**src/rtl/imem_loader.sv**
```systemverilog
// Instruction-store writer: assembles a high-byte-first stream into 16-bit words,
// fills the DEPTH-entry store from address 0 and serves a registered fetch read port.
module imem_loader #(
  parameter int unsigned DEPTH = 8,
  parameter int unsigned AW    = 3,
  parameter int unsigned IW    = 16
) (
  input  logic          i_clk,
  input  logic          i_rst,
  input  logic          i_start,
  input  logic [AW:0]   i_load_count,
  input  logic          i_byte_valid,
  input  logic [7:0]    i_byte_data,
  output logic          o_byte_ready,
  input  logic [AW-1:0] i_rd_addr,
  output logic [IW-1:0] o_rd_instr,
  output logic [3:0]    o_rd_op,
  output logic          o_busy,
  output logic          o_done,
  output logic          o_err,
  output logic [AW:0]   o_wr_count
);

  localparam int unsigned CW = AW + 1;

  typedef enum logic [1:0] {
    S_IDLE    = 2'd0,
    S_LOAD_HI = 2'd1,
    S_LOAD_LO = 2'd2,
    S_DONE    = 2'd3
  } state_t;

  state_t          r_state;
  logic [AW-1:0]   r_wr_ptr;
  logic [CW-1:0]   r_wr_count;
  logic [CW-1:0]   r_count;
  logic [7:0]      r_hi;
  logic [IW-1:0]   r_mem [DEPTH];
  logic [IW-1:0]   r_rd_instr;
  logic            r_byte_ready;
  logic            r_busy;
  logic            r_done;
  logic            r_err;

  logic            w_xfer;
  logic            w_count_ok;
  logic            w_last_word;

  assign w_xfer      = i_byte_valid && r_byte_ready;
  assign w_count_ok  = (i_load_count != CW'(0)) && (i_load_count <= CW'(DEPTH));
  assign w_last_word = (r_wr_count + CW'(1)) == r_count;

  // Controller, store and read port; flags are registered alongside the state.
  always_ff @(posedge i_clk or negedge i_rst) begin
    if (!i_rst) begin
      r_state      <= S_IDLE;
      r_wr_ptr     <= '0;
      r_wr_count   <= '0;
      r_count      <= '0;
      r_hi         <= '0;
      r_rd_instr   <= '0;
      r_byte_ready <= 1'b0;
      r_busy       <= 1'b0;
      r_done       <= 1'b0;
      r_err        <= 1'b0;
      for (int i = 0; i < int'(DEPTH); i++) begin
        r_mem[i] <= '0;
      end
    end else begin
      // Reads sample the pre-write contents, so a same-address write shows next cycle.
      r_rd_instr <= r_mem[i_rd_addr];
      unique case (r_state)
        S_IDLE, S_DONE: begin
          if (i_start) begin
            if (w_count_ok) begin
              r_count      <= i_load_count;
              r_wr_ptr     <= '0;
              r_wr_count   <= '0;
              r_err        <= 1'b0;
              r_state      <= S_LOAD_HI;
              r_byte_ready <= 1'b1;
              r_busy       <= 1'b1;
              r_done       <= 1'b0;
            end else begin
              r_err <= 1'b1;
            end
          end
        end
        S_LOAD_HI: begin
          if (w_xfer) begin
            r_hi    <= i_byte_data;
            r_state <= S_LOAD_LO;
          end
        end
        S_LOAD_LO: begin
          if (w_xfer) begin
            r_mem[r_wr_ptr] <= IW'({r_hi, i_byte_data});
            r_wr_ptr        <= r_wr_ptr + AW'(1);
            r_wr_count      <= r_wr_count + CW'(1);
            if (w_last_word) begin
              r_state      <= S_DONE;
              r_byte_ready <= 1'b0;
              r_busy       <= 1'b0;
              r_done       <= 1'b1;
            end else begin
              r_state <= S_LOAD_HI;
            end
          end
        end
        default: begin
          r_state      <= S_IDLE;
          r_byte_ready <= 1'b0;
          r_busy       <= 1'b0;
          r_done       <= 1'b0;
        end
      endcase
    end
  end

  assign o_byte_ready = r_byte_ready;
  assign o_busy       = r_busy;
  assign o_done       = r_done;
  assign o_err        = r_err;
  assign o_wr_count   = r_wr_count;
  assign o_rd_instr   = r_rd_instr;
  assign o_rd_op      = r_rd_instr[IW-1 -: 4];

endmodule
```
**config.mk**
```make
export PLATFORM = ihp-sg13g2
export DESIGN_NAME = imem_loader
export DESIGN_NICKNAME = d
export VERILOG_FILES = /design/src/rtl/imem_loader.sv
export SDC_FILE = /design/constraint.sdc
export NUM_CORES = 1
export LEC_CHECK = 0
export ABC_AREA = 1
export BUFFER_PORTS_ARGS = -buffer_cell sg13g2_buf_2
export CAP_MARGIN = 20
export CORE_ASPECT_RATIO = 0.8
export CORE_UTILIZATION = 45
export DETAILED_ROUTE_END_ITERATION = 10
export PLACE_DENSITY_LB_ADDON = 0.25
export SYNTH_ARGS = -nofsm -noshare
export SYNTH_HDL_FRONTEND = slang
export SYNTH_SLANG_ARGS = --single-unit
```
**constraint.sdc**
```tcl
create_clock -name i_clk -period 1.2 [get_ports i_clk]
set_clock_uncertainty 0.05 [all_clocks]
set_input_delay 0.12 -clock i_clk [delete_from_list [all_inputs] [get_ports i_clk]]
set_output_delay 0.12 -clock i_clk [all_outputs]
set_load 0.05 [all_outputs]
```
Word-level counts from Yosys, hierarchy flattened
Cells that the tools add are included.
{ "totals": {"ff_bits": 168, "in_bits": 19, "output_inout_bits": 28} }
{ "classes": {"n_addsub": 2, "order_cmp": 4, "eq_ne": 9, "n_mux": 31, "bitwise_logic": 2, "reduce_logical": 14} }
{ "op_table": {"columns": ["operator", "count"], "rows": [
  ["128-bit bitwise mux", 1],
  ["16-bit binary-select mux with 3-bit select", 1],
  ["16-bit demux with 3-bit select", 1],
  ["16-bit two-way mux", 3],
  ["4-bit two-way mux", 3],
  ["2-bit two-way mux", 5],
  ["2-bit != test, second input constant", 5],
  ["1-bit two-way mux", 9],
  ["3-bit two-way mux", 3],
  ["4-bit greater-or-equal comparator, second input constant", 2],
  ["3-bit inverter with 4-bit output", 2],
  ["4-bit case mux with 2 select lines", 1],
  ["4-bit AND reduction", 2],
  ["2-bit case mux with 3 select lines", 1],
  ["3-bit case mux with 2 select lines", 1],
  ["2-bit AND reduction", 3],
  ["5-bit AND reduction", 1],
  ["4-bit by 1-bit adder with 4-bit output, second input constant", 1],
  ["2-bit equality test, second input constant", 2],
  ["4-bit equality test", 1],
  ["4-bit <= comparator, second input constant", 1],
  ["4-bit by 1-bit < comparator with 1-bit output, second input constant", 1],
  ["1-bit case mux with 2 select lines", 2],
  ["4-bit nonzero test", 1],
  ["7 further kinds", 9]
]} }

Logic depth before layout (Yosys ltp)
Gate-level depths: netlist of run 1.
{ "logic_depth": {"word_depth": 6, "mapped_depth": 12, "depth_no_buf": 11} }

Least setup slack after synthesis of run 1
Ideal clock, no wire load.
{ "synth_path": {"path_kind": "reg2reg", "startpoint": "register, netlist name o_busy", "endpoint": "register r_mem[21] (netlist bit)", "setup_ps": 128, "arrival_ps": 1084, "setup_slack_ps": -62, "stages_incl_launch_ff": 10, "path_buffers": 3, "period_less_slack_ps": 1262, "path_cell_list": "dfrbpq_1 inv_1 nor3_2 buf_8 inv_8 nor2_2 nand3_1 buf_4 buf_8 o21ai_1"} }
{ "synth_lines": {"columns": ["element", "line_no", "rtl"], "rows": [
  ["end signal: indexed assignment", "97", "r_mem[r_wr_ptr] <= IW'({r_hi, i_byte_data});"],
  ["end: declaration", "38", "logic [IW-1:0] r_mem [DEPTH];"]
]} }

Worst setup path after layout of run 1
{ "layout_path": {"startpoint": "register r_state[0]", "endpoint": "register r_mem[85] (netlist bit)"} }
{ "layout_via": {"elab_chain_len": 2} }
{ "layout_lines": {"columns": ["element", "line_no", "rtl"], "rows": [
  ["start: declaration", "33", "state_t r_state;"],
  ["start signal: assignment", "56", "r_state <= S_IDLE;"],
  ["start signal: assignment", "80", "r_state <= S_LOAD_HI;"],
  ["start signal: assignment", "92", "r_state <= S_LOAD_LO;"],
  ["2-bit equality test", "72", "unique case (r_state)"],
  ["2-bit AND reduction (no line)", null, null]
]} }
No other way between the ends.
A chain may end at the register's enable or synchronous reset.

==> results of run 1 <==
critical path, cell delays in order, from the launching register on:
cell and delay, ns:
dfrbpq_2 0.19, inv_4 0.03, nand2_2 0.05, nor3_2 0.09, buf_8 0.11, inv_8 0.02, nor2_2 0.09, nand3_1 0.16
buf_8 0.13, buf_8 0.09, nand2_1 0.04, o21ai_1 0.05
layout make-up:
class	instances	area, um^2	share of cell area [%]
Sequential cell	168	8240	47.0
Multi-Input combinational cell	529	4640	26.5
Timing Repair Buffer	221	2700	15.4
Clock buffer	49	1500	8.58
Inverter	69	396	2.26
Clock inverter	8	43.5	0.248
kinds of logic (layout without fill, tap and decap cells):
logic type / count (synthesis) / in the layout / share of synthesized area, %
compound gates: 278 / 278 / 18.2
simple gates: 234 / 234 / 12.8
flops: 168 / 168 / 59.3
buf+inv: 131 / 347 / 7.52
mux: 16 / 16 / 2.09
xor+xnor: 1 / 1 / 0.105
repair_timing:
| item | CTS | global route |
|---|---|---|
| setup endpoints to repair | 24 | 117 |
| endpoints found under the hold margin | 20 | 0 |
| pin swaps | 1 | 5 |
| resized for setup | 9 | 70 |
| setup buffers | 6 | 19 |
| hold buffers | 13 | 0 |
per-layer routing:
layer   share of wire [%]  up-vias
Metal5                  0        -
Metal4               0.77        0
Metal3                 46       41
Metal2                 54     2786
Metal1                  -     3296
per-stage QoR:
stage	power, mW	area (um^2)	setup TNS (ns)	util [%]
floorplan	11.6	13900	0	-
global placement	12.5	15000	0	49.5
detailed placement	12.5	15000	-0.340	49.5
CTS	18.4	16900	-0.0309	55.6
global route	19.2	17500	-5.99	57.7
finish	18.5	17500	-0.102	57.7
sequential cells by signal, indices dropped and copies added, names as in the netlist:
name	count
o_busy	1
o_done	1
o_err	1
o_rd_instr	16
o_wr_count	4
r_count	4
r_hi	8
r_mem	128
r_state	2
r_wr_ptr	3
synthesized netlist by cell type (3+ instances only):
library cell,count
a21oi_1,37
buf_1,32
buf_2,15
buf_4,8
buf_8,7
dfrbpq_1,168
inv_1,67
mux2_1,16
nand2_1,167
nand2_2,4
nand3_1,13
nor2_1,40
nor2_2,3
o21ai_1,240
power groups by stage:
stage               combinational (mW)  clock [mW]  sequential (mW)
global route                      3.08        6.09             10.0
detailed placement                2.53           0             9.97
floorplan                         1.54           0             10.1
global placement                  2.50           0             9.96
finish                            2.76        5.80             9.92
CTS                               2.61        5.85             9.92
worst max path at each step:
stage | start | end | slack (ns) | depth (start not counted)
2_1_floorplan | o_busy | r_mem[21] | 0.03 | 9
3_3_place_gp | r_state[0] | r_mem[18] | 0.002 | 11
3_5_place_dp | r_state[0] | r_mem[17] | -0.05 | 10
4_1_cts | r_state[0] | r_mem[15] | -0.01 | 9
5_1_grt | r_state[0] | r_mem[12] | -0.1 | 10
6_report | r_state[0] | r_mem[85] | -0.03 | 11
==> metrics, run 1 <==
Metal2 wire length 13,800 um; grt Metal2 use 18.2%; WL Metal4 197 um; RR Startpoint r_state[0]; Core ar. 0.0304 mm^2; PwrDens 1050 mW/mm^2; most common cell after layout, fill and taps aside o21ai_1; pre-CTS setup slack -0.0462 ns; Root Buffer buf_8; Setup Crit Path Kind reg -> reg; Post-DP HPWL 18,300 um; post-route ant nets 0; sequential share of the synthesized area 59.3%; total gr overflow 0; wire per inst 24.6 um; Comb pwr share 14.9%; Reg2Reg Depth 11; Setup crit start kind flip-flop; die width 231 um; Fillers 1,598; initial antenna violation count 0; Synth top area share 59.3%; largest net degree at the start of global routing 17; Critical Path Sink Type flip-flop; CP Max Fanout 8; Cells after DPL 950; status finished, violations left; actual slew at the worst max-slew pin 0.226 ns; Max Fclk 815 MHz; Reg2Reg Capture Point r_mem[85]; RSZ-0062 raised after global routing true; VDD IR max 23.8 mV; Hold Slack 0.0531 ns; Max Cap Viol 0; I/O pins 47; post-synthesis cell count 828; Max transition margin 91.0%; 1st-pass router iterations 4; Final WS setup -0.0269 ns; mapped cell area 0.0139 mm^2; CTS tree built; syn avg cell area 16.8 um^2; Most used DFF post-synth dfrbpq_1; layout cell share with drive strength beyond 1 19.5%; power share of the clock group 31.4%; H-tree levels 5; Min-Delay Endpoint r_hi[0]; Chip Height 192 um; worst hold path class in -> reg; layer with the highest usage Metal2; Area growth syn-to-layout 26.3%; Metal3 global-route usage 13.1%; Non-Filler Instances 1,044; Fin. Hold Viols 0; Worst-Skew Late Latency 0.37 ns; switching power 4.00 mW; Hold Startpoint i_byte_valid; internal power consumption 14.5 mW; required time of the worst setup path 1.39 ns; number of synthesized register bits 168; vias in the first global route 6,119; Clock Path Buffers 3; Metal3 WL 11,700 um; CTS clk-pin slew, worst paths 0.03 ns; top post-synthesis cells by area dfrbpq_1, o21ai_1, nand2_1, inv_1, a21oi_1; Synth Net Count 847; clock buffers created by TritonCTS 49; Worst R2R Setup Slack -0.03 ns; routed wire length 25,700 um; Hold Path Depth 4; Metal4 Resource Use GR 0%; failing checks max-fanout violations, negative setup slack; commonest non-fill, non-tap cells in the layout o21ai_1, dfrbpq_1, nand2_1, buf_1, buf_2; post-route minimum period 1.23 ns; via count 6,123; cell row count 41; pins over their fanout limit 1; tap cells 0; GR Util All Layers 7.69%; max-slew violation count 0; final cycle utilization of the critical path 102%; first-pass GRT wire length 39,700 um; cell taking the most area after synthesis dfrbpq_1; count of cell types in the netlist 24; initial DRC count 211; Starting Density 45.7%; DIE AREA 0.0444 mm^2; Setup Viol. Count Final 10; Antenna Cells 0; Seq pwr share 53.7%; Num Clock Sinks 168; Critical Path AT 1.42 ns; switching part of the total power 21.7%; IO buf count 46; GPL Wtd Cong 0.450; nets 1,057; Via-to-Cell Ratio 5.86; Yosys warning total 1; DRC viols 0; leak pwr 934 nW
No activity file was read; power rests on OpenSTA's default activity.
==> run 2: changes to the inputs <==
- GPL_ROUTABILITY_DRIVEN: default -> 1
- MAX_ROUTING_LAYER: default -> Metal4
- clock period: 1.2 -> 1.3 ns (I/O delays scaled with it)
==> run 2 against run 1 <==
- register-to-register slack improved by 0.07 ns
- setup slack improved by 0.065 ns
- total power decreased by 8.4%
- hold slack improved by 0.0091 ns
- final cell count decreased by 1.9%
- the run ends with max-fanout violations unresolved
- clock-buffer cell count unchanged
- final area decreased by 3.7%
- non-clock buffer count decreased by 20
- sequential power decreased by 7.8%
- die area unchanged
- sequential share of layout area increased by 1.8 points
- global-route usage increased by 3.5 points
==> metrics, run 2 (synthesis results as in run 1) <==
initial antenna violation count 0 (unchanged); Setup Crit Path Kind reg -> reg; tap cells 0 (unchanged); I/O pins 47 (unchanged); RR Startpoint r_state[0]; Max Cap Viol 0 (unchanged); Critical Path AT 1.45 ns (+0.03 ns); pins over their fanout limit 1 (unchanged); commonest non-fill, non-tap cells in the layout o21ai_1, nand2_1, dfrbpq_1, buf_1, buf_2; Min-Delay Endpoint r_hi[4]; Chip Height 192 um (unchanged); power share of the clock group 31.7% (+0.3 points); Comb pwr share 14.3% (-0.6 points); cell row count 41 (unchanged); max-slew violation count 0 (unchanged); layout cell share with drive strength beyond 1 16.4% (-3.1 points); failing checks max-fanout violations; actual slew at the worst max-slew pin 0.232 ns (+0.00628 ns); Fin. Hold Viols 0 (unchanged); DIE AREA 0.0444 mm^2 (unchanged); Critical Path Sink Type flip-flop; DRC viols 0 (unchanged); Max Fclk 793 MHz (-2.8%); H-tree levels 5 (unchanged); Area growth syn-to-layout 21.6%; status finished, violations left; setup TNS 0 ns (+0.102 ns); max FFs per register 128 (unchanged); Antenna Cells 0 (unchanged); die width 231 um (unchanged); vias in the first global route 6,362 (+4.0%); PwrDens 1000 mW/mm^2 (-4.9%); post-route ant nets 0 (unchanged); Post-DP HPWL 19,000 um (+3.6%); Worst R2R Setup Slack 0.04 ns (+0.07 ns); Hold Startpoint i_byte_valid; Worst-Skew Late Latency 0.37 ns (about the same); total gr overflow 0 (unchanged); leak pwr 959 nW (+2.7%); RSZ-0062 raised after global routing true; most common cell after layout, fill and taps aside o21ai_1; via count 6,184 (+1.0%); Setup Viol. Count Final 0 (-10); Starting Density 45.7% (unchanged); routed wire length 26,500 um (+3.0%); VDD IR max 20.9 mV (-12%); post-route minimum period 1.26 ns (+0.0347 ns); Clock Path Buffers 3 (unchanged); CP Max Fanout 8 (unchanged); largest net degree at the start of global routing 17 (unchanged); Setup crit start kind flip-flop; nets 1,037 (-1.9%); GR Util All Layers 11.2% (+3.5 points); Max transition margin 90.7% (-0.25 points); largest reg by FF count r_mem; GPL Wtd Cong 0.553 (+23%); Reg2Reg Depth 10 (-1); CTS tree built; Via-to-Cell Ratio 6.04 (+3.0%); Reg2Reg Capture Point r_mem[89]; Seq pwr share 54.1% (+0.4 points); switching part of the total power 21.8% (+0.16 points); worst hold path class in -> reg; Core ar. 0.0304 mm^2 (unchanged); IO buf count 46 (unchanged); Pwr Total 16.9 mW (-8.4%); required time of the worst setup path 1.49 ns (+0.10 ns); switching power 3.69 mW (-7.7%); Num Clock Sinks 168 (unchanged); 1st-pass router iterations 4 (unchanged); final cycle utilization of the critical path 97.1% (-5.2 points); Root Buffer buf_8; wire per inst 25.9 um (+5.0%); CTS clk-pin slew, worst paths 0.03 ns (about the same); Hold Path Depth 4 (unchanged); first-pass GRT wire length 41,600 um (+4.8%); internal power consumption 13.2 mW (-8.6%); clock buffers created by TritonCTS 49 (unchanged); initial DRC count 243 (+15%)
-- run 2: changes by cell type in the layout (fill, tap and decap cells not counted), sizes merged --
cell / delta
dlygate4sd3: +1
buf: -21
-- run 2: cell type report --
type | instances | area [um^2]
Multi-Input combinational cell | 529 | 4610
Inverter | 69 | 394
Timing Repair Buffer | 201 | 2090
Fill cell | 1631 | 13500
Clock inverter | 8 | 43.5
Clock buffer | 49 | 1500
Sequential cell | 168 | 8240
-- run 2: critical path: stages, from the launching register on --
cell      delay [ns]
dfrbpq_2        0.19
inv_4           0.03
nand2_2         0.05
nor3_2          0.10
buf_8           0.11
inv_8           0.02
nor2_2          0.11
nand3_1         0.14
buf_8           0.13
buf_2           0.11
o21ai_1         0.09
-- run 2: power groups by stage --
stage | Sequential [mW] | Combinational, mW | Clock (mW)
2_1_floorplan | 9.32 | 1.42 | 0
3_3_place_gp | 9.19 | 2.29 | 0
3_5_place_dp | 9.20 | 2.34 | 0
4_1_cts | 9.15 | 2.40 | 5.40
5_1_grt | 9.25 | 2.70 | 5.64
6_report | 9.15 | 2.41 | 5.36
-- run 2: worst max path at each step --
stage | startpoint | endpoint | slack [ns]
after global placement | r_state[0] | r_mem[62] | 0.009
after global routing | r_state[0] | r_mem[94] | -0.03
after CTS | r_state[0] | r_mem[60] | 0.007
final | r_state[0] | r_mem[89] | 0.04
after detailed placement | r_state[0] | r_mem[61] | -0.03
after floorplan | o_busy | r_mem[21] | 0.04
-- run 2: metal layers --
| metal | routed length [um] | track usage, % | up-vias | share of wire, % |
|---|---|---|---|---|
| Metal1 | - | - | 3265 | - |
| Metal2 | 13900 | 19.4 | 2846 | 53 |
| Metal3 | 12200 | 13.4 | 73 | 46 |
| Metal4 | 334 | 0 | 0 | 1.3 |
| Metal5 | 0 | - | - | 0 |
-- run 2: metrics by stage --
step / std cells / util, % / setup slack [ns] / cell area (um^2) / hold slack, ns
after floorplan: 828 / - / 0.0383 / 13900 / 0.177
after global placement: 947 / 48.9 / 0.00945 / 14900 / 0.227
after detailed placement: 947 / 48.9 / -0.0296 / 14900 / 0.231
after CTS: 1019 / 54.9 / 0.00720 / 16700 / 0.0322
after global routing: 1024 / 55.6 / -0.0292 / 16900 / 0.0721
final: 1024 / 55.6 / 0.0383 / 16900 / 0.0622
-- run 2: timing repair --
action	4_1_cts	5_1_grt
endpoints found under the hold margin	21	0
pin swaps	1	3
setup buffers	1	5
setup endpoints to repair	11	75
gates resized for setup	0	31
hold buffers	14	0
==> run 3: changes to the inputs <==
- ABC_AREA: 1 -> default
- PLACE_DENSITY: default -> 0.74
- PLACE_DENSITY_LB_ADDON: 0.25 -> default
==> run 3 against run 2 <==
- the run still ends with max-fanout violations unresolved
- final area is 4.1% lower
- non-clock buffer count is 48 lower
- fmax is 2.0% higher
- global-route usage is 1.5 points lower
- clock-buffer cell count stayed put
==> metrics, run 3 <==
Yosys warning total 1 (unchanged); wire per inst 34.8 um (+35%); max-slew violation count 0 (unchanged); sequential share of the synthesized area 59.9% (+0.63 points); routed wire length 22,700 um (-14%); crit path cell chain nand2b_2 -> or2_2 -> nor4_2 -> buf_2 -> buf_8 -> mux2_1; post-synthesis cell count 497 (-40%); die width 230 um (-0.45%); Post-DP HPWL 16,500 um (-13%); Area growth syn-to-layout 17.9%; largest net degree at the start of global routing 17 (unchanged); Fin. Hold Viols 0 (unchanged); top post-synthesis cells by area dfrbpq_1, mux2_1, mux4_1, buf_8, buf_1; Worst-Skew Late Latency 0.37 ns (about the same); required time of the worst setup path 1.50 ns (about the same); initial DRC count 202 (-17%); Setup Crit Path Kind reg -> reg; RSZ-0062 raised after global routing false; largest reg by FF count r_mem; total gr overflow 0 (unchanged); Max stage delay cell, worst path dfrbpq_1; PwrDens 1020 mW/mm^2 (+1.3%); GPL Wtd Cong 0.583 (+5.4%); mapped cell area 0.0137 mm^2 (-1.0%); initial antenna violation count 0 (unchanged); WL Metal4 152 um (-54%); leak pwr 965 nW (+0.57%); Max Cap Viol 0 (unchanged); Hold Slack 0.0273 ns (-0.0349 ns); actual slew at the worst max-slew pin 0.434 ns (+0.201 ns); Fillers 1,451 (-11%); Antenna Cells 0 (unchanged); Num Clock Sinks 168 (unchanged); Setup crit start kind flip-flop; commonest non-fill, non-tap cells in the layout dfrbpq_1, mux2_1, buf_2, buf_1, buf_8; most common cell after layout, fill and taps aside dfrbpq_1; Via-to-Cell Ratio 6.73 (+11%); GR Util All Layers 9.67% (-1.5 points); Cells after DPL 579 (-39%); Max transition margin 82.7% (-8.0 points); status finished, violations left; H-tree levels 5 (unchanged); tap cells 0 (unchanged); Most used DFF post-synth dfrbpq_1; VDD IR max 11.6 mV (-45%); CP Max Fanout 7 (-1); top post-synthesis cells by count dfrbpq_1, mux2_1, buf_1, mux4_1, o21ai_1; Critical Path AT 1.43 ns (-0.02 ns); post-route minimum period 1.24 ns (-0.0250 ns); CTS clk-pin slew, worst paths 0.03 ns (about the same); layout cell share with drive strength beyond 1 21.9% (+5.5 points); top-count cell post-synth dfrbpq_1; via count 4,389 (-29%); max FFs per register 128 (unchanged); CTS tree built; Critical Path Sink Type flip-flop; Max Fclk 809 MHz (+2.0%); Root Buffer buf_8; worst hold path class in -> reg; 1st-pass router iterations 4 (unchanged); clock buffers created by TritonCTS 49 (unchanged); nets 665 (-36%); cell row count 40 (-2.4%); Metal3 WL 10,500 um (-14%); vias in the first global route 4,905 (-23%); Metal2 wire length 12,100 um (-13%); Clock Path Buffers 3 (unchanged); I/O pins 47 (unchanged); Synth Net Count 516 (-39%); CP top delay family simple AND/OR/NAND/NOR gates; number of synthesized register bits 168 (unchanged); DIE AREA 0.0440 mm^2 (-0.87%); Starting Density 46.6% (+0.88 points); failing checks max-fanout violations; slowest cell delay on critical path 0.22 ns (+0.03 ns); Chip Height 191 um (-0.43%); Core ar. 0.0295 mm^2 (-2.9%); first-pass GRT wire length 35,500 um (-15%); buffers and inverters on the worst path 2 (-3); Non-Filler Instances 652 (-36%); cell taking the most area after synthesis dfrbpq_1; Setup Viol. Count Final 0 (unchanged); syn avg cell area 27.6 um^2 (+65%); IO buf count 46 (unchanged); DRC viols 0 (unchanged); count of cell types in the netlist 31 (+29%); post-route ant nets 0 (unchanged); Synth top area share 59.9% (+0.63 points); final cycle utilization of the critical path 95.1% (-1.9 points); pins over their fanout limit 1 (unchanged)
run 3: cell count changes after synthesis, sizes merged, moves of 4 or more:
cell	delta
inv	-62
xnor2	+4
nand3	-10
mux2	+136
nor2	-32
mux4	+32
o21ai	-223
a21oi	-33
nand2	-160
nor4	+5
buf	-7
run 3: final cells by class:
type	count	area (um^2)	area share, %
Sequential cell	168	8230	50.9
Multi-Input combinational cell	267	4830	29.9
Timing Repair Buffer	153	1530	9.47
Clock buffer	49	1500	9.29
Clock inverter	8	43.5	0.269
Inverter	7	38.1	0.235
run 3: layer usage:
layer / vias up / track usage [%] / part of all wire [%]
Metal5: - / - / 0
Metal2: 2091 / 16.4 / 53
Metal1: 2268 / - / -
Metal3: 30 / 11.9 / 46
Metal4: 0 / 0.0591 / 0.67
run 3: power by group:
part / total [mW] / switching (mW) / internal (mW)
sequential: 8.84 / 0.401 / 8.44
clock: 5.34 / 1.68 / 3.66
combinational: 2.26 / 1.15 / 1.11
total: 16.4 / 3.23 / 13.2
run 3: per-stage QoR:
step,instance area (um^2),power [mW],setup TNS [ns],util (%),setup slack [ns]
CTS,16100,16.5,0,54.7,0.00389
global placement,14400,11.0,0,48.8,0.0594
floorplan,13700,10.5,0,-,0.0808
finish,16200,16.4,0,54.9,0.0633
global route,16200,17.0,0,54.9,0.00842
detailed placement,14400,11.1,-0.752,48.8,-0.212
run 3: repair_timing:
| item | CTS | global route |
|---|---|---|
| setup buffers | 0 | 4 |
| endpoints found under the hold margin | 14 | 0 |
| setup endpoints to repair | 0 | 73 |
| hold buffers | 12 | 0 |
| resized for setup | 0 | 7 |
run 3: cell families after synthesis:
group / Yosys count / synth area share [%]
multiplexers: 184 / 29.0
flip-flops: 168 / 59.9
buffers and inverters: 62 / 4.90
AND/OR/NAND/NOR: 50 / 3.58
AO/OA/AOI/OAI: 25 / 1.77
XOR/XNOR: 8 / 0.846
run 3: tightest hold or removal path, cell delays in order:
cell	delay, ns
buf_2	0.06
and3_1	0.11
nor2_1	0.07
a21oi_1	0.03
run 3: final timing paths:
kind / from / endpoint / slack, ns / cells after the start
max: r_state[1] / r_mem[100] / 0.06 / 6
min: i_start / o_err / 0.03 / 4
max reg2reg: r_state[1] / r_mem[100] / 0.06 / 6
min reg2reg: r_wr_ptr[2] / r_wr_ptr[2] / 0.25 / 2
max in group asynchronous: i_rst / r_mem[74] / 0.37 / 4
min in group asynchronous: i_rst / r_count[2] / 0.32 / 2
